## src/rtl/am386sx_pkg.sv

```systemverilog
// Shared definitions for the Am386SX bus-cycle responder.
// Holds the {M/IO#,D/C#,W/R#} cycle codes, the FSM state encoding and the CLK2 phase values.
// Pure declarations; no logic and no ports.
package am386sx_pkg;

    // Bus-cycle definition codes as presented on {M/IO#, D/C#, W/R#}
    localparam logic [2:0] CYC_INTA  = 3'b000;
    localparam logic [2:0] CYC_IORD  = 3'b010;
    localparam logic [2:0] CYC_IOWR  = 3'b011;
    localparam logic [2:0] CYC_HALT  = 3'b101;
    localparam logic [2:0] CYC_MEMRD = 3'b110;
    localparam logic [2:0] CYC_MEMWR = 3'b111;

    // Value of the phase output during each half of a bus state
    localparam logic PH1 = 1'b0;
    localparam logic PH2 = 1'b1;

    typedef enum logic [2:0] {
        ST_IDLE,
        ST_T2,
        ST_REQ,
        ST_RSP,
        ST_WS,
        ST_RDY
    } bus_state_t;

    // Halt/shutdown and interrupt-acknowledge are answered without the backend
    function automatic logic cyc_is_local(input logic [2:0] code);
        return (code == CYC_HALT) || (code == CYC_INTA);
    endfunction

endpackage

```

## src/rtl/am386sx_reset_gen.sv

```systemverilog
// CPU reset sequencer and CLK2 phase tracker.
// Ports: clk/reset in; cpu_reset (386 RESET pin) and phase (0 = phase 1, 1 = phase 2) out.
// cpu_reset is held RESET_CLKS clocks after reset falls, then drops on the edge that sets phase=1.
module am386sx_reset_gen
    import am386sx_pkg::*;
#(
    parameter int RESET_CLKS = 32
) (
    input  logic clk,
    input  logic reset,
    output logic cpu_reset,
    output logic phase
);

    localparam int CW = $clog2(RESET_CLKS + 1);
    localparam logic [CW-1:0] LAST = CW'(RESET_CLKS - 1);

    logic [CW-1:0] r_cnt;
    logic          r_cpu_reset;
    logic          r_phase;

    // The 386 samples the falling edge of RESET to pick its internal phase, so the
    // first CLK2 after cpu_reset falls must be seen by the CPU as its phase 1.
    always_ff @(posedge clk or posedge reset) begin
        if (reset) begin
            r_cnt       <= '0;
            r_cpu_reset <= 1'b1;
            r_phase     <= PH1;
        end else if (r_cpu_reset) begin
            if (r_cnt == LAST) begin
                r_cpu_reset <= 1'b0;
                r_phase     <= PH2;
            end else begin
                r_cnt <= r_cnt + CW'(1);
            end
        end else begin
            r_phase <= ~r_phase;
        end
    end

    assign cpu_reset = r_cpu_reset;
    assign phase     = r_phase;

endmodule

```

## src/rtl/am386sx_bus_ctl.sv

```systemverilog
// Am386SX bus-cycle responder: latches ADS#-qualified cycles, forwards memory/IO to a valid/ready backend.
// Ports: CPU pins (ADS#, status, A[23:1], D, READY#, NA#, RESET), backend req_*/rsp_*, phase, status_led.
// Every cycle ends with one bus state of READY#; halt and INTA are answered locally; backend silence times out.
module am386sx_bus_ctl
    import am386sx_pkg::*;
#(
    parameter int         RESET_CLKS  = 32,
    parameter int         WAIT_STATES = 0,
    parameter int         TIMEOUT_BS  = 15,
    parameter logic [7:0] INTA_VEC    = 8'h08
) (
    input  logic        clk,
    input  logic        reset,
    output logic        cpu_reset,
    input  logic        cpu_ads_n,
    input  logic        cpu_mio,
    input  logic        cpu_dc,
    input  logic        cpu_wr,
    input  logic        cpu_bhe_n,
    input  logic        cpu_ble_n,
    input  logic [22:0] cpu_addr,
    input  logic [15:0] cpu_data_i,
    output logic [15:0] cpu_data_o,
    output logic        cpu_data_oe,
    output logic        cpu_ready_n,
    output logic        cpu_na_n,
    output logic        phase,
    output logic        req_valid,
    input  logic        req_ready,
    output logic        req_io,
    output logic        req_wr,
    output logic [23:0] req_addr,
    output logic [1:0]  req_be,
    output logic [15:0] req_wdata,
    input  logic        rsp_valid,
    input  logic [15:0] rsp_rdata,
    output logic [7:0]  status_led
);

    localparam logic [2:0] WS_N   = 3'(WAIT_STATES);
    localparam logic [2:0] WS_M1  = WS_N - 3'd1;
    localparam logic [7:0] TO_BS  = 8'(TIMEOUT_BS);

    bus_state_t  r_state;
    logic [2:0]  r_code;
    logic [23:0] r_req_addr;
    logic [1:0]  r_req_be;
    logic        r_req_io;
    logic        r_req_wr;
    logic [15:0] r_req_wdata;
    logic        r_req_valid;
    logic        r_ready_n;
    logic [15:0] r_data_o;
    logic        r_data_oe;
    logic [7:0]  r_bs_cnt;
    logic [2:0]  r_ws_cnt;
    logic        r_inta_2nd;
    logic [3:0]  r_led;

    logic w_phase;
    logic w_mid_edge;   // edge inside a bus state: READY# changes here so it is stable at sampling
    logic w_end_edge;   // edge closing a bus state: the CPU samples ADS#/READY# here
    logic w_rsp_take;

    am386sx_reset_gen #(
        .RESET_CLKS (RESET_CLKS)
    ) u_reset_gen (
        .clk       (clk),
        .reset     (reset),
        .cpu_reset (cpu_reset),
        .phase     (w_phase)
    );

    assign w_mid_edge = (w_phase == PH1);
    assign w_end_edge = (w_phase == PH2);
    // A response only counts once the request has been (or is being) accepted
    assign w_rsp_take = rsp_valid &&
                        (((r_state == ST_REQ) && req_ready) || (r_state == ST_RSP));

    always_ff @(posedge clk or posedge reset) begin
        if (reset) begin
            r_state     <= ST_IDLE;
            r_code      <= '0;
            r_req_addr  <= '0;
            r_req_be    <= '0;
            r_req_io    <= 1'b0;
            r_req_wr    <= 1'b0;
            r_req_wdata <= '0;
            r_req_valid <= 1'b0;
            r_ready_n   <= 1'b1;
            r_data_o    <= '0;
            r_data_oe   <= 1'b0;
            r_bs_cnt    <= '0;
            r_ws_cnt    <= '0;
            r_inta_2nd  <= 1'b0;
            r_led       <= '0;
        end else begin
            case (r_state)
                ST_IDLE: begin
                    if (w_end_edge && !cpu_ads_n) begin
                        r_code     <= {cpu_mio, cpu_dc, cpu_wr};
                        r_req_addr <= {cpu_addr, 1'b0};
                        r_req_be   <= {~cpu_bhe_n, ~cpu_ble_n};
                        r_req_io   <= ~cpu_mio;
                        r_req_wr   <= cpu_wr;
                        r_state    <= ST_T2;
                    end
                end

                ST_T2: begin
                    if (cyc_is_local(r_code)) begin
                        // Local cycles drive READY# within the first T2
                        if (w_mid_edge) begin
                            r_state   <= ST_RDY;
                            r_ready_n <= 1'b0;
                            r_data_oe <= ~r_req_wr;
                            r_data_o  <= (r_code == CYC_INTA && r_inta_2nd) ?
                                         {8'h00, INTA_VEC} : 16'h0000;
                            if (r_code == CYC_INTA)
                                r_inta_2nd <= ~r_inta_2nd;
                        end
                    end else if (w_end_edge) begin
                        // Write data is valid on the pins by the end of the first T2
                        r_req_wdata <= cpu_data_i;
                        r_req_valid <= 1'b1;
                        r_bs_cnt    <= '0;
                        r_state     <= ST_REQ;
                    end
                end

                ST_REQ, ST_RSP: begin
                    if (w_rsp_take) begin
                        r_req_valid <= 1'b0;
                        r_data_o    <= rsp_rdata;
                        if (w_mid_edge && WS_N == 3'd0) begin
                            r_state   <= ST_RDY;
                            r_ready_n <= 1'b0;
                            r_data_oe <= ~r_req_wr;
                        end else begin
                            // Count remaining mid-state edges before READY# may assert
                            r_state  <= ST_WS;
                            r_ws_cnt <= w_mid_edge ? WS_M1 : WS_N;
                        end
                    end else if (w_mid_edge && r_bs_cnt >= TO_BS) begin
                        r_req_valid <= 1'b0;
                        r_data_o    <= 16'hFFFF;
                        r_ready_n   <= 1'b0;
                        r_data_oe   <= ~r_req_wr;
                        r_led[3]    <= 1'b1;
                        r_state     <= ST_RDY;
                    end else begin
                        if (r_state == ST_REQ && req_ready) begin
                            r_req_valid <= 1'b0;
                            r_state     <= ST_RSP;
                        end
                        if (w_end_edge)
                            r_bs_cnt <= r_bs_cnt + 8'd1;
                    end
                end

                ST_WS: begin
                    if (w_mid_edge) begin
                        if (r_ws_cnt == 3'd0) begin
                            r_state   <= ST_RDY;
                            r_ready_n <= 1'b0;
                            r_data_oe <= ~r_req_wr;
                        end else begin
                            r_ws_cnt <= r_ws_cnt - 3'd1;
                        end
                    end
                end

                ST_RDY: begin
                    // Entered on a mid-state edge, so the next one is exactly 2 clk later
                    if (w_mid_edge) begin
                        r_state   <= ST_IDLE;
                        r_ready_n <= 1'b1;
                        r_data_oe <= 1'b0;
                        r_led[0]  <= ~r_led[0];
                        r_led[1]  <= r_req_wr;
                        r_led[2]  <= r_req_io;
                    end
                end

                default: r_state <= ST_IDLE;
            endcase
        end
    end

    assign phase       = w_phase;
    assign cpu_na_n    = 1'b1;
    assign cpu_ready_n = r_ready_n;
    assign cpu_data_o  = r_data_o;
    assign cpu_data_oe = r_data_oe;
    assign req_valid   = r_req_valid;
    assign req_io      = r_req_io;
    assign req_wr      = r_req_wr;
    assign req_addr    = r_req_addr;
    assign req_be      = r_req_be;
    assign req_wdata   = r_req_wdata;
    assign status_led  = {4'b0000, r_led};

endmodule

```

## config.mk

```make
export PLATFORM = ihp-sg13g2
export DESIGN_NAME = am386sx_bus_ctl
export DESIGN_NICKNAME = d
export VERILOG_FILES = /design/src/rtl/am386sx_pkg.sv /design/src/rtl/am386sx_reset_gen.sv /design/src/rtl/am386sx_bus_ctl.sv
export SDC_FILE = /design/constraint.sdc
export NUM_CORES = 1
export LEC_CHECK = 0
export ABC_CLOCK_PERIOD_IN_PS = 6100
export BUFFER_PORTS_ARGS = -buffer_cell sg13g2_buf_2
export CAP_MARGIN = 20
export CORE_ASPECT_RATIO = 0.75
export CORE_UTILIZATION = 55
export DETAILED_ROUTE_END_ITERATION = 6
export PLACE_DENSITY = 0.86
export SYNTH_ARGS = -nofsm -noshare
export SYNTH_HDL_FRONTEND = slang
export SYNTH_SLANG_ARGS = --single-unit
export TNS_END_PERCENT = 100
```

## constraint.sdc

```tcl
create_clock -name clk -period 6.1 [get_ports clk]
set_clock_uncertainty 0.15 [all_clocks]
set_input_delay 1.22 -clock clk [delete_from_list [all_inputs] [get_ports clk]]
set_output_delay 1.22 -clock clk [all_outputs]
set_load 0.005 [all_outputs]
```

## ihp-sg13g2_excerpts/config.mk

```make
# Some lines of ihp-sg13g2/config.mk
# A value set with ?= is a default, which the design's own settings replace.
export DONT_USE_CELLS += \
sg13g2_lgcp_1 \
sg13g2_sighold \
sg13g2_slgcp_1 \
sg13g2_dfrbp_2
export IO_PLACER_V ?= Metal2
export IO_PLACER_H ?= Metal3
export MIN_ROUTING_LAYER    ?= Metal2
export MAX_ROUTING_LAYER    ?= Metal5
```

## ihp-sg13g2_excerpts/tech.lef

```lef
# Some lines of ihp-sg13g2/lef/sg13g2_tech.lef
LAYER Metal2
  TYPE ROUTING ;
  DIRECTION VERTICAL ;
  PITCH 0.48 ;
  WIDTH 0.20 ;
END Metal2
LAYER Metal3
  TYPE ROUTING ;
  DIRECTION HORIZONTAL ;
  PITCH 0.42 ;
  WIDTH 0.20 ;
END Metal3
LAYER Metal4
  TYPE ROUTING ;
  DIRECTION VERTICAL ;
  PITCH 0.48 ;
  WIDTH 0.20 ;
END Metal4
LAYER Metal5
  TYPE ROUTING ;
  DIRECTION HORIZONTAL ;
  PITCH 0.42 ;
  WIDTH 0.20 ;
END Metal5
# Some lines of ihp-sg13g2/lef/sg13g2_stdcell.lef
SITE CoreSite
  CLASS CORE ;
  SIZE 0.48 BY 3.78 ;
END CoreSite
```

## ihp-sg13g2_excerpts/setRC.tcl

```tcl
# Some lines of ihp-sg13g2/setRC.tcl
# Resistance in kohm and capacitance in pF, per um of wire. Final timing uses extracted values instead.
set_layer_rc -layer Metal2 -resistance 2.53519E-03 -capacitance 1.69121E-04
set_layer_rc -layer Metal3 -resistance 1.54329E-03 -capacitance 1.82832E-04
set_layer_rc -layer Metal4 -resistance 6.31424E-04 -capacitance 1.66454E-04
set_layer_rc -layer Metal5 -resistance 6.84051E-04 -capacitance 8.57431E-05
set_wire_rc -signal -resistance 2.07259E-03 -capacitance 1.73072E-04
set_wire_rc -clock -resistance 2.48603E-03 -capacitance 1.44812E-04
```

## ihp-sg13g2_excerpts/cells.lib

```liberty
/* Excerpt of the cell library that the flow read, with its values unchanged. It holds, for a
   selection of cell families, the type with the most total area after synthesis of run 1. It also
   covers part of the worst setup path after layout of run 1. Some of that path's arcs have their
   delay table, with only the index points near the path's slews and loads. Where several tables fit
   an arc's edges, the slowest sets its delay; tables that set no delay on this path are left out.
   The other tables are samples, cut to their first index points. Everything else is left out. */
/* ihp-sg13g2/lib/sg13g2_stdcell_typ_1p20V_25C.lib */
library (sg13g2_stdcell_typ_1p20V_25C) {
  delay_model : table_lookup;
  capacitive_load_unit (1,pf);
  leakage_power_unit : "1pW";
  time_unit : "1ns";
  voltage_unit : "1V";
  nom_temperature : 25;
  nom_voltage : 1.2;
  operating_conditions (sg13g2_stdcell_typ_1p20V_25C) {
    process : 1;
    temperature : 25;
    voltage : 1.2;
  }
  power_lut_template (POWER_7x7ds1) {
    variable_1 : input_transition_time;
    variable_2 : total_output_net_capacitance;
  }
  lu_table_template (TIMING_DELAY_7x7ds1) {
    variable_1 : input_net_transition;
    variable_2 : total_output_net_capacitance;
  }
  power_lut_template (passive_POWER_7x1ds1) {
    variable_1 : input_transition_time;
  }
  cell (sg13g2_buf_1) {
    area : 7.2576;
    pin (X) {
      direction : "output";
      function : "A";
      timing () {
        related_pin : "A";
        timing_sense : positive_unate;
        timing_type : combinational;
        cell_rise (TIMING_DELAY_7x7ds1) {
          index_1 ("0.0966, 0.174, 0.3294");
          index_2 ("0.001, 0.0234, 0.039, 0.0648");
          values ( \
            "0.0829743, 0.149228, 0.192875, 0.26469", \
            "0.103788, 0.170779, 0.214343, 0.286279", \
            "0.132908, 0.202704, 0.246186, 0.317797" \
          );
        }
      }
    }
    pin (A) {
      direction : "input";
      capacitance : 0.00226339;
      rise_capacitance : 0.00229273;
      fall_capacitance : 0.00223405;
    }
  }
  cell (sg13g2_buf_2) {
    area : 9.072;
    pin (X) {
      direction : "output";
      function : "A";
      timing () {
        related_pin : "A";
        timing_sense : positive_unate;
        timing_type : combinational;
        cell_rise (TIMING_DELAY_7x7ds1) {
          index_1 ("0.0186, 0.0966");
          index_2 ("0.001, 0.0468");
          values ( \
            "0.0560683, 0.126202", \
            "0.0935084, 0.164723" \
          );
        }
      }
    }
    pin (A) {
      direction : "input";
      capacitance : 0.00261926;
      rise_capacitance : 0.002663;
      fall_capacitance : 0.00257552;
    }
  }
  cell (sg13g2_dfrbpq_1) {
    area : 48.9888;
    cell_leakage_power : 510.516;
    pin (Q) {
      direction : "output";
      function : "IQ";
    }
    pin (CLK) {
      direction : "input";
      capacitance : 0.00276968;
      rise_capacitance : 0.00296935;
      fall_capacitance : 0.00253673;
      internal_power () {
        rise_power (passive_POWER_7x1ds1) {
          index_1 ("0.0186, 0.0966");
          values ( \
            "0.0110468, 0.0106605" \
          );
        }
      }
    }
    pin (D) {
      direction : "input";
      capacitance : 0.00141962;
      rise_capacitance : 0.00140953;
      fall_capacitance : 0.00142972;
    }
    pin (RESET_B) {
      direction : "input";
      capacitance : 0.00508666;
      rise_capacitance : 0.00509659;
      fall_capacitance : 0.00507838;
    }
    ff (IQ,IQN) {
      clear : "RESET_B'";
      clocked_on : "CLK";
      next_state : "D";
    }
  }
  cell (sg13g2_mux2_1) {
    area : 18.144;
    cell_leakage_power : 246.339;
    pin (X) {
      direction : "output";
      function : "(!S*A0)+(S*A1)";
      timing () {
        related_pin : "S";
        timing_sense : negative_unate;
        timing_type : combinational;
        when : "(A0 * !A1)";
        cell_fall (TIMING_DELAY_7x7ds1) {
          index_1 ("0.0966, 0.174");
          index_2 ("0.001, 0.0234, 0.039");
          values ( \
            "0.171992, 0.237997, 0.274246", \
            "0.193266, 0.259153, 0.295551" \
          );
        }
      }
      internal_power () {
        related_pin : "S";
        rise_power (POWER_7x7ds1) {
          index_1 ("0.0186, 0.0966, 0.174");
          index_2 ("0.001, 0.0234");
          values ( \
            "0.00907677, 0.00945737", \
            "0.00898543, 0.00934673", \
            "0.00895423, 0.00924473" \
          );
        }
      }
    }
    pin (A0) {
      direction : "input";
      capacitance : 0.00278055;
      rise_capacitance : 0.00282301;
      fall_capacitance : 0.00273808;
    }
    pin (A1) {
      direction : "input";
      capacitance : 0.00288461;
      rise_capacitance : 0.0029269;
      fall_capacitance : 0.00284232;
    }
    pin (S) {
      direction : "input";
      capacitance : 0.00505031;
      rise_capacitance : 0.00509659;
      fall_capacitance : 0.00500403;
    }
  }
  cell (sg13g2_nand2_1) {
    area : 7.2576;
    pin (Y) {
      direction : "output";
      function : "!(A*B)";
      timing () {
        related_pin : "A";
        timing_sense : negative_unate;
        timing_type : combinational;
        cell_rise (TIMING_DELAY_7x7ds1) {
          index_1 ("0.0186, 0.0966");
          index_2 ("0.039, 0.0648");
          values ( \
            "0.130096, 0.20142", \
            "0.174291, 0.246105" \
          );
        }
      }
    }
    pin (A) {
      direction : "input";
      capacitance : 0.00288593;
      rise_capacitance : 0.00292764;
      fall_capacitance : 0.00284422;
    }
    pin (B) {
      direction : "input";
      capacitance : 0.00297812;
      rise_capacitance : 0.00309603;
      fall_capacitance : 0.0028602;
    }
  }
  cell (sg13g2_nand2b_1) {
    area : 9.072;
    cell_leakage_power : 128.618;
    pin (Y) {
      direction : "output";
      function : "!(!A_N*B)";
    }
    pin (A_N) {
      direction : "input";
      capacitance : 0.00224218;
      rise_capacitance : 0.0022721;
      fall_capacitance : 0.00221226;
    }
    pin (B) {
      direction : "input";
      capacitance : 0.00302537;
      rise_capacitance : 0.00314371;
      fall_capacitance : 0.00290704;
    }
  }
  cell (sg13g2_nor2b_1) {
    area : 9.072;
    pin (Y) {
      direction : "output";
      function : "!(A+!B_N)";
      timing () {
        related_pin : "A";
        timing_sense : negative_unate;
        timing_type : combinational;
        cell_fall (TIMING_DELAY_7x7ds1) {
          index_1 ("0.0186, 0.0966");
          index_2 ("0.001, 0.0234");
          values ( \
            "0.0218649, 0.0737125", \
            "0.0430792, 0.119788" \
          );
        }
      }
    }
    pin (A) {
      direction : "input";
      capacitance : 0.00292348;
      rise_capacitance : 0.00299738;
      fall_capacitance : 0.00284958;
    }
    pin (B_N) {
      direction : "input";
      capacitance : 0.00226593;
      rise_capacitance : 0.00229613;
      fall_capacitance : 0.00223574;
    }
  }
  cell (sg13g2_o21ai_1) {
    area : 9.072;
    cell_leakage_power : 126.64;
    pin (Y) {
      direction : "output";
      function : "!((A1+A2)*B1)";
    }
    pin (A1) {
      direction : "input";
      capacitance : 0.00337155;
      rise_capacitance : 0.00346418;
      fall_capacitance : 0.00327892;
    }
    pin (A2) {
      direction : "input";
      capacitance : 0.0033406;
      rise_capacitance : 0.00352754;
      fall_capacitance : 0.00315366;
    }
    pin (B1) {
      direction : "input";
      capacitance : 0.00320963;
      rise_capacitance : 0.00329962;
      fall_capacitance : 0.00311964;
    }
  }
}
```

Use of the excerpt's cells after synthesis of run 1
{"cell": "dfrbpq_1", "n": 91, "total_area_um2": 4458.0}
{"cell": "mux2_1", "n": 51, "total_area_um2": 925.3}
{"cell": "o21ai_1", "n": 46, "total_area_um2": 417.3}
{"cell": "nand2b_1", "n": 20, "total_area_um2": 181.4}
{"cell": "nand2_1", "n": 22, "total_area_um2": 159.7}
{"cell": "buf_1", "n": 14, "total_area_um2": 101.6}
{"cell": "nor2b_1", "n": 8, "total_area_um2": 72.6}
{"cell": "buf_2", "n": 5, "total_area_um2": 45.4}
{"cell": "types not in the excerpt (21)", "n": 116, "total_area_um2": 1137.6}
{"cell": "all cells", "n": 373, "total_area_um2": 7498.9}

Worst setup path after layout of run 1, arc by arc
With extracted wires. A load is pins plus wire; the timer also models wire resistance, so a delay can differ from the table's value at that load.
{"block": "layout_path_start", "kind": "input port to flip-flop", "port_arrival_ns": 1.2200}
{"cell": "buf_2", "pins": "A to X", "edge_in_out": "rise to rise", "input_wire_delay_ns": 0.0001, "input_transition_ns": 0.0002, "fanout": 1, "load_cap_pF": 0.0045, "cell_delay_ns": 0.0525}
{"cell": "nor2b_1", "pins": "A to Y", "edge_in_out": "rise to fall", "input_wire_delay_ns": 0.0000, "input_transition_ns": 0.0204, "fanout": 2, "load_cap_pF": 0.0072, "cell_delay_ns": 0.0368}
{"cell": "nand2_1", "pins": "A to Y", "edge_in_out": "fall to rise", "input_wire_delay_ns": 0.0000, "input_transition_ns": 0.0358, "fanout": 8, "load_cap_pF": 0.0420, "cell_delay_ns": 0.1478}
{"cell": "buf_1", "pins": "A to X", "edge_in_out": "rise to rise", "input_wire_delay_ns": 0.0004, "input_transition_ns": 0.1808, "fanout": 8, "load_cap_pF": 0.0454, "cell_delay_ns": 0.2333}
{"cell": "buf_1", "pins": "A to X", "edge_in_out": "rise to rise", "input_wire_delay_ns": 0.0005, "input_transition_ns": 0.1902, "fanout": 5, "load_cap_pF": 0.0305, "cell_delay_ns": 0.1938}
{"cell": "buf_1", "pins": "A to X", "edge_in_out": "rise to rise", "input_wire_delay_ns": 0.0004, "input_transition_ns": 0.1309, "fanout": 7, "load_cap_pF": 0.0418, "cell_delay_ns": 0.2101}
{"cell": "buf_1", "pins": "A to X", "edge_in_out": "rise to rise", "input_wire_delay_ns": 0.0002, "input_transition_ns": 0.1754, "fanout": 8, "load_cap_pF": 0.0409, "cell_delay_ns": 0.2198}
{"cell": "mux2_1", "pins": "S to X", "edge_in_out": "rise to fall", "input_wire_delay_ns": 0.0003, "input_transition_ns": 0.1722, "fanout": 1, "load_cap_pF": 0.0027, "cell_delay_ns": 0.1978}
{"block": "layout_path_end", "arrival_ns": 2.5141, "t_required_ns": 6.1647, "path_slack_ns": 3.6506}

==> results of run 1 <==
[flip-flops by register name (all words and copies together), names as in the netlist, 2 cells and up]
signal	flops
cpu_data_o	16
req_wdata	16
r_bs_cnt	8
req_addr	23
r_state	3
r_ws_cnt	3
r_led	4
req_be	2
u_reset_gen.r_cnt	6
r_code	3
[cell type report]
class                           instances  area share [%]
Sequential cell                        91            48.7
Multi-Input combinational cell        237            29.4
Timing Repair Buffer                  166            15.8
Clock buffer                           17            4.28
Inverter                               18            1.07
Tie cell                                6           0.476
Clock inverter                          5           0.298
[placed cells by master, fill, tap and decap left out, drive strengths merged, types with 5 or more instances in the layout]
master | Yosys | routed
buf | 25 | 183
dfrbpq | 91 | 91
mux2 | 51 | 51
o21ai | 46 | 46
inv | 18 | 23
nand2 | 22 | 22
nand2b | 21 | 21
nor2 | 13 | 13
a21oi | 12 | 12
nor3 | 11 | 11
nand4 | 10 | 10
and2 | 9 | 9
xnor2 | 8 | 8
nor2b | 8 | 8
nand3 | 6 | 6
a221oi | 5 | 5
tielo | 1 | 5
[path summary, 6_finish.rpt]
kind | start | end | cells past startpoint
max in group asynchronous | reset | cpu_data_o[13] | 5
min in group asynchronous | reset | req_addr[20] | 2
max | cpu_ads_n | r_code[0] | 8
min reg2reg | u_reset_gen.r_cnt[5] | u_reset_gen.r_cnt[5] | 2
min | u_reset_gen.r_cnt[5] | u_reset_gen.r_cnt[5] | 2
max reg2reg | r_state[1] | r_code[0] | 7
[cells by family after synthesis]
logic type | Yosys count | synth area share [%]
AOI/OAI and AO/OA | 68 | 8.81
xor gates and xnor gates | 10 | 1.94
buffers and inverters | 43 | 4.55
DFF | 91 | 59.4
muxes | 51 | 12.3
other | 2 | 0.194
and+or+nand+nor | 108 | 12.7
[metrics by stage]
stage | power [uW] | area, um2 | utilization (%)
4_1_cts | 2170 | 9150 | 69.3
3_3_place_gp | 1800 | 8730 | 66.1
5_1_grt | 2270 | 9150 | 69.3
6_report | 2170 | 9150 | 69.3
3_5_place_dp | 1820 | 8730 | 66.1
2_1_floorplan | 1570 | 7530 | -
[per-layer routing]
layer   part of all wire, %  vias to the layer above
Metal5                    0                        -
Metal4                  2.5                        0
Metal1                    -                     1672
Metal2                   53                     1441
Metal3                   45                      105
[power by group]
part / internal, uW / switching [uW]
clock: 200 / 144
combinational: 311 / 275
sequential: 1140 / 97.8
total: 1650 / 517
[worst max-delay path, delay by kind of cell]
kind	cells	cell delay, ps
buf+inv	5	900
simple gates	2	190
mux	1	200
==> results.yml, run 1 <==
status:
  status: "complete, but fails checks"
  failed_checks: "max-fanout violations"
setup_path:
  cpMostUsedCell: "buf_1"
  cpMaxStageDelayCell: "buf_1"
  r2r_slack_ps: 4150
  cp_data_arrival_time_ps: 2510
  worstPathRequired_ps: 6160
  cp-end-kind: "register"
  worstSetupPathType: "in2reg"
  path_max_fanout: 8
  crit_chain: "buf_2 -> nor2b_1 -> nand2_1 -> buf_1 -> buf_1 -> buf_1 -> buf_1 -> mux2_1"
  worstSetupStartpointType: "input port"
  slowest_delay_ps: 230
timing:
  setup_viol: 0
  hold_viol: 0
  slew_violations: 0
  post-route-min-period_ps: 2450
  fmax_mhz: 408
  slew-limit-headroom_pct: 87.4
  setup_slack_ps: 3650
  drv_fanout: 1
  rsz0062_at_grt: "no"
  tightest_slew_ps: 317
  holdWs_ps: 136
  finalSetupTns_ps: 0
  post-route-period-util_pct: 40.2
global_routing:
  grt-ovfl-total: 0
  track_usage_pct: 9.03
  top_usage_layer: "Metal2"
  grt_pass1_wl_um: 23600
  gr-usage-metal2_pct: 22.6
  antenna_found_initial: 0
  grt_max_degree: 17
  grtUsagemetal3_pct: 14.5
  grt_pass1_vias: 3518
  gr-usage-metal4_pct: 0
detailed_routing:
  vias_per_cell: 5.96
  vias: 3218
  wl_metal3_um: 6800
  dr.first_iter.drc_count: 289
  dr.pass1.iters: 4
  ant_nets: 0
  wl_metal2_um: 8000
  wirelength_um: 15200
  wl_metal4_um: 383
  drcViolationCount: 0
  routedWlPerCell_um: 28.1
floorplanning:
  die_area_um2: 23100
  nWellTaps: 0
  die_x_um: 170
  initial_core_util_pct: 56.8
  row_count: 26
  boundaryPins: 139
  die_y_um: 136
  core_area_um2: 13200
yosys:
  synth_top_cell_by_area: "dfrbpq_1"
  dominantRegCellSynth: "dfrbpq_1"
  ys_warn_count: 1
  netlist.area_leader.share_pct: 59.4
  ys_seq_elements: 91
  yosysMostFrequentCell: "dfrbpq_1"
  synth_commonest_cells: "dfrbpq_1 (91), mux2_1 (51), o21ai_1 (46), nand2_1 (22), nand2b_1 (20)"
  synth_cells: 373
  avgSynthCellArea_um2: 20.1
  yosysUniqueCellTypes: 29
  synth_area_leaders: "dfrbpq_1 (59%), mux2_1 (12%), o21ai_1 (5.6%), nand2b_1 (2.4%), nand2_1 (2.1%)"
  syn_area_um2: 7500
  ys_seq_area_share_pct: 59.4
placed_design:
  placedCellCount: 518
  dpl.hpwl_um: 12000
  place_ws_ps: 3300
  gp_congestion: 0.571
  io_buffers: 132
clock_network:
  clock_latency_ps: 330
  path_clk_slew_ps: 30
  ctsResizeCount: 0
  htree_num_levels: 4
  hold_buffers: 0
  cts_tree: "done"
  clockRootBuffer: "buf_4"
  cts_buffers: 17
  clkSinkCount: 91
  post-cts-setup-buffer-count: 0
  clk_path_buf_depth: 2
power_and_ir_drop:
  ir_worst_vdd_uv: 3700
  leakage_uw: 0.321
  pwr_density_cell_nw_per_um2: 237
job:
  maxCapViolCount: 0
worst_hold_path:
  hold_class: "reg2reg"
layout:
  areaGrowthSynthToFinish_pct: 22.0
  regArea_um2: 4460
  nets: 602
  final_cells: 540
  nFillCells: 601
  drive_above_1_share_pct: 27.8
  antenna_cells: 0
  multiInputGateArea_um2: 2690
Power figures use the tool's default switching activity.
==> run 2, diff against run 1 <==
--- a/config.mk
+++ b/config.mk
@@ -5,13 +5,14 @@
 export SDC_FILE = /design/constraint.sdc
 export NUM_CORES = 1
 export LEC_CHECK = 0
-export ABC_CLOCK_PERIOD_IN_PS = 6100
+export ABC_AREA = 1
+export ABC_CLOCK_PERIOD_IN_PS = 2400
 export BUFFER_PORTS_ARGS = -buffer_cell sg13g2_buf_2
 export CAP_MARGIN = 20
 export CORE_ASPECT_RATIO = 0.75
-export CORE_UTILIZATION = 55
+export CORE_UTILIZATION = 52
 export DETAILED_ROUTE_END_ITERATION = 6
-export PLACE_DENSITY = 0.86
+export PLACE_DENSITY = 0.82
 export SYNTH_ARGS = -nofsm -noshare
 export SYNTH_HDL_FRONTEND = slang
 export SYNTH_SLANG_ARGS = --single-unit
==> constraint.sdc (replaced) <==
create_clock -name clk -period 2.4 [get_ports clk]
set_clock_uncertainty 0.15 [all_clocks]
set_input_delay 0.48 -clock clk [delete_from_list [all_inputs] [get_ports clk]]
set_output_delay 0.48 -clock clk [all_outputs]
set_load 0.005 [all_outputs]
==> run 2 against run 1 <==
The run still ends with max-fanout violations unresolved; synthesized cell count rose by 14%; clock-buffer cell count did not move; flip-flop and latch count did not move; clock power rose to 4.2 times the previous value; critical path type is now reg2reg; largest cell class unchanged; highest routed layer unchanged.
==> results.yml, run 2 <==
status:
  status: "complete, but fails checks"
  failed_checks: "max-fanout violations"
worst_hold_path:
  worstHoldPathCells: 1
  hp-start: "r_inta_2nd"
  hold_class: "reg2reg"
  whs_endpoint: "r_inta_2nd"
detailed_routing:
  ant_nets: 0
  drcViolationCount: 0
  routed.top_layer: "Metal4"
  wl_metal3_um: 7700
  vias: 3347
  dr.pass1.iters: 4
  routedWlPerCell_um: 25.7
  vias_per_cell: 5.63
  wirelength_um: 15300
  dr.first_iter.drc_count: 127
  wl_metal4_um: 213
  wl_metal2_um: 7380
clock_network:
  clock_latency_ps: 290
  cts_buffers: 17
  post-cts-setup-buffer-count: 0
  path_clk_slew_ps: 30
  clockRootBuffer: "buf_8"
  clk_path_buf_depth: 2
  clkSinkCount: 91
  ctsResizeCount: 0
  hold_buffers: 0
  htree_num_levels: 4
  cts_tree: "done"
timing:
  tightest_slew_ps: 223
  post-route-min-period_ps: 1810
  holdWs_ps: 131
  drv_fanout: 1
  hold_viol: 0
  fmax_mhz: 552
  setup_slack_ps: 588
  slew-limit-headroom_pct: 91.1
  setup_viol: 0
  post-route-period-util_pct: 75.5
  slew_violations: 0
  finalSetupTns_ps: 0
  rsz0062_at_grt: "no"
job:
  maxCapViolCount: 0
floorplanning:
  core_area_um2: 14300
  row_count: 27
  initial_core_util_pct: 53.9
  boundaryPins: 139
  die_x_um: 175
  nWellTaps: 0
  die_y_um: 140
  die_area_um2: 24600
yosys:
  avgSynthCellArea_um2: 18.1
  synth_area_leaders: "dfrbpq_1 (58%), mux2_1 (9.2%), nand2_1 (8.5%), nand3_1 (3.5%), nor2_1 (3.3%)"
  netlist.area_leader.share_pct: 58.0
  synth_commonest_cells: "dfrbpq_1 (91), nand2_1 (90), mux2_1 (39), nor2_1 (35), nand3_1 (30)"
  synth_cells: 425
  dominantRegCellSynth: "dfrbpq_1"
  synth_top_cell_by_area: "dfrbpq_1"
  ys_seq_area_share_pct: 58.0
  ys_seq_elements: 91
  yosysMostFrequentCell: "dfrbpq_1"
  yosysUniqueCellTypes: 26
  syn_area_um2: 7690
  ys_warn_count: 1
placed_design:
  io_buffers: 132
  place_ws_ps: 442
  dpl.hpwl_um: 12200
  place_area_um2: 8940
  gp_congestion: 0.577
layout:
  antenna_cells: 0
  nets: 657
  drive_above_1_share_pct: 28.6
  largest_register_ffs: 23
  layout_commonest_cell: "buf_2"
  layout.cells.most_common_list: "buf_2 (134), dfrbpq_1 (91), nand2_1 (90)"
  final_area_um2: 9720
  areaGrowthSynthToFinish_pct: 26.5
power_and_ir_drop:
  pwr_density_cell_nw_per_um2: 591
  leakage_uw: 0.357
  ir_worst_vdd_uv: 11300
setup_path:
  crit_family: "simple AND/OR/NAND/NOR gates"
  reg2regPathDepth: 10
  crit_chain: "nor2_1 -> nor2b_1 -> nor2_2 -> inv_1 -> nor2_1 -> nor2b_1 -> buf_1 -> buf_1 -> nand3_1 -> nand2_1"
  r2r_start: "r_state[0]"
  r2r_end: "cpu_data_o[7]"
  slowest_delay_ps: 270
  r2r_slack_ps: 590
  cp_data_arrival_time_ps: 1840
  worstPathRequired_ps: 2420
  cp_num_cells: 10
  cp-end-kind: "register"
  path_max_fanout: 8
  worstSetupPathType: "reg2reg"
  crit_buf_inv: 3
  worstSetupStartpointType: "register"
  cpMaxStageDelayCell: "dfrbpq_1"
global_routing:
  grt_pass1_vias: 3578
  grt_pass1_wl_um: 23300
  grt_max_degree: 17
  track_usage_pct: 8.39
  grt-ovfl-total: 0
  antenna_found_initial: 0
## run 2: changes by cell type after synthesis, sizes merged, moves of 13 or more
| cell | delta |
|---|---|
| nand2b | -15 |
| nor2 | +29 |
| o21ai | -30 |
| a21o | +13 |
| nand3 | +24 |
| nand2 | +74 |
## run 2: how the worst max path moves through the flow
stage / end / slack (ps) / start
2_1_floorplan: cpu_data_o[0] / 770 / reset
5_1_grt: cpu_data_o[7] / 490 / r_state[0]
4_1_cts: cpu_data_o[7] / 660 / r_state[0]
6_report: cpu_data_o[7] / 590 / r_state[0]
3_5_place_dp: cpu_data_o[1] / 440 / req_ready
3_3_place_gp: cpu_data_o[15] / 550 / req_ready
## run 2: cell type report
cell class              instances  area [um2]
fillers                       662        4540
flip-flops and latches         91        4460
multi-input cells             284        2840
repair buffers                165        1440
clock buffers                  17         749
inverters                      27         158
tie cells                       6        43.5
clock inverters                 5        27.2
## run 2: kinds of logic after synthesis
family                 Yosys count  share of synthesized area [%]
XOR/XNOR                         9                           1.70
AO/OA/AOI/OAI                   52                           6.94
other                            2                          0.189
buffers and inverters           48                           4.82
flip-flops                      91                           58.0
AND/OR/NAND/NOR                184                           19.1
multiplexers                    39                           9.21
## run 2: report_power, final
part | total [uW] | switching [uW] | internal, uW
Clock | 1450 | 451 | 1000
Combinational | 1300 | 650 | 652
Sequential | 2990 | 211 | 2780
## run 2: layer usage
layer | vias to the layer above | GRT usage, %
Metal3 | 48 | 14.9
Metal1 | 1781 | -
Metal4 | 0 | 0
Metal2 | 1518 | 19.1
Metal5 | - | 0
## run 2: stage by stage
| step | std cells | utilization [%] | total power [uW] |
|---|---|---|---|
| after floorplan | 429 | - | 3700 |
| after global placement | 573 | 62.7 | 4260 |
| after detailed placement | 573 | 62.7 | 4290 |
| after CTS | 595 | 68.2 | 5770 |
| after global routing | 595 | 68.2 | 6000 |
| final | 595 | 68.2 | 5750 |
==> run 3, diff against run 2 <==
--- a/config.mk
+++ b/config.mk
@@ -6,13 +6,13 @@
 export NUM_CORES = 1
 export LEC_CHECK = 0
 export ABC_AREA = 1
-export ABC_CLOCK_PERIOD_IN_PS = 2400
+export ABC_CLOCK_PERIOD_IN_PS = 1600
 export BUFFER_PORTS_ARGS = -buffer_cell sg13g2_buf_2
 export CAP_MARGIN = 20
 export CORE_ASPECT_RATIO = 0.75
-export CORE_UTILIZATION = 52
+export CORE_UTILIZATION = 47
 export DETAILED_ROUTE_END_ITERATION = 6
-export PLACE_DENSITY = 0.82
+export PLACE_DENSITY = 0.78
 export SYNTH_ARGS = -nofsm -noshare
 export SYNTH_HDL_FRONTEND = slang
 export SYNTH_SLANG_ARGS = --single-unit
==> constraint.sdc (replaced) <==
create_clock -name clk -period 1.6 [get_ports clk]
set_clock_uncertainty 0.15 [all_clocks]
set_input_delay 0.32 -clock clk [delete_from_list [all_inputs] [get_ports clk]]
set_output_delay 0.32 -clock clk [all_outputs]
set_load 0.005 [all_outputs]
==> run 3 against run 2 <==
The run still ends with max-fanout violations unresolved; largest power group unchanged; power up 50%; via count is 0.18% higher; wire length increased by 2.7%; critical path depth is 1 lower; sequential share of layout area is 0.39 points lower; critical endpoint is now cpu_data_o[11].
==> results.yml, run 3 (synthesis results as in run 2) <==
power_and_ir_drop:
  ir_worst_vdd_uv: 26200
  p_switching_uw: 1970
  combPwrFrac_pct: 22.9
  pwr_density_cell_nw_per_um2: 882
  switching_share_pct: 22.8
  pwr-share-seq_pct: 51.8
  intPower_uw: 6670
  power_uw: 8640
  clkPwrFrac_pct: 25.3
  leakage_uw: 0.440
timing:
  drv_fanout: 1
  hold_viol: 0
  fmax_mhz: 670
  slew-limit-headroom_pct: 90.2
  post-route-period-util_pct: 93.3
  tightest_slew_ps: 246
  rsz0062_at_grt: "no"
  slew_violations: 0
  finalSetupTns_ps: 0
  post-route-min-period_ps: 1490
  setup_viol: 0
layout:
  regArea_um2: 4460
  antenna_cells: 0
  drive_above_1_share_pct: 29.8
  areaGrowthSynthToFinish_pct: 27.5
  multiInputGateArea_um2: 2840
  layout.cells.most_common_list: "buf_2 (142), dfrbpq_1 (91), nand2_1 (90)"
  nets: 663
  layout_commonest_cell: "buf_2"
  largest_register_ffs: 23
  nFillCells: 755
placed_design:
  dpl.hpwl_um: 12600
  gp_congestion: 0.569
  io_buffers: 132
detailed_routing:
  dr.first_iter.drc_count: 189
  wl_metal3_um: 8100
  vias: 3353
  wl_metal4_um: 161
  routedWlPerCell_um: 26.1
  dr.pass1.iters: 4
  wirelength_um: 15700
  vias_per_cell: 5.58
  ant_nets: 0
  wl_metal2_um: 7450
  drcViolationCount: 0
global_routing:
  antenna_found_initial: 0
  track_usage_pct: 7.99
  grt_max_degree: 17
  grt-ovfl-total: 0
  grt_pass1_wl_um: 24100
  grt_pass1_vias: 3690
setup_path:
  worstSetupStartpointType: "register"
  path_max_fanout: 6
  worstPathRequired_ps: 1620
  slowest_delay_ps: 260
  cpMaxStageDelayCell: "dfrbpq_1"
  crit_chain: "inv_2 -> nor2_2 -> inv_2 -> nor2_2 -> buf_1 -> buf_1 -> a21o_1 -> nand3_1 -> nand2_1"
  crit_buf_inv: 4
  cp_data_arrival_time_ps: 1520
  worstSetupPathType: "reg2reg"
  crit_family: "buffers and inverters"
  r2r_slack_ps: 110
  cp-end-kind: "register"
floorplanning:
  die_x_um: 183
  initial_core_util_pct: 49.3
  nWellTaps: 0
  row_count: 28
  die_area_um2: 26600
  die_y_um: 146
  core_area_um2: 15600
  boundaryPins: 139
clock_network:
  path_clk_slew_ps: 30
  clkSinkCount: 91
  htree_num_levels: 4
  clock_latency_ps: 290
  clockRootBuffer: "buf_8"
  clk_path_buf_depth: 2
  cts_tree: "done"
  cts_buffers: 17
worst_hold_path:
  hold_class: "in2reg"
job:
  maxCapViolCount: 0
status:
  failed_checks: "max-fanout violations"
  status: "complete, but fails checks"
[run 3: changes by cell type in the layout (fill, tap and decap cells not counted), sizes merged]
cell | previous run | this run
buf | 182 | 187
dlygate4sd3 | 0 | 1
[run 3: cell type report]
class,count,area share [%]
Inverter,27,1.61
Clock buffer,17,7.64
Multi-Input combinational cell,284,29.0
Clock inverter,5,0.278
Sequential cell,91,45.5
Tie cell,6,0.444
Timing Repair Buffer,171,15.5
[run 3: per-stage QoR]
step                cells  utilization [%]  setup slack (ps)  instance area [um2]  hold WS (ps)
CTS                   601             62.8               114                 9800          5.88
finish                601             62.9               107                 9800          23.5
global route          601             62.9              2.03                 9800          7.84
detailed placement    578             57.7              71.7                 9000           127
global placement      576             57.6               129                 8990           122
floorplan             429                -               128                 7720           110
[run 3: layer usage]
metal   up-vias  part of all wire, %  global-route usage [%]
Metal2     1520                   47                    17.8
Metal3       32                   52                    14.4
Metal1     1801                    -                       -
Metal5        -                    0                       0
Metal4        0                  1.0                       0
[run 3: repair_timing]
item                                    in CTS  in global routing
hold buffers                                 1                  0
hold endpoints to repair                     1                  0
resized for setup                            0                  3
setup buffers                                0                  0
endpoints found under the setup margin       0                  3
[run 3: worst paths after layout]
check / from / endpoint / cells past startpoint
setup / recovery: r_state[1] / cpu_data_o[11] / 9
hold / removal: cpu_ble_n / req_be[0] / 2
setup reg to reg: r_state[1] / cpu_data_o[11] / 9
hold reg to reg: r_led[2] / r_led[2] / 2
max in group asynchronous: reset / req_addr[11] / 5
min in group asynchronous: reset / r_ws_cnt[1] / 2
[run 3: power groups by stage]
stage	clock network, uW	registers [uW]	logic (uW)
2_1_floorplan	0	4450	1100
3_3_place_gp	0	4490	1920
3_5_place_dp	0	4500	1970
4_1_cts	2220	4490	1980
5_1_grt	2310	4550	2190
6_report	2190	4480	1980
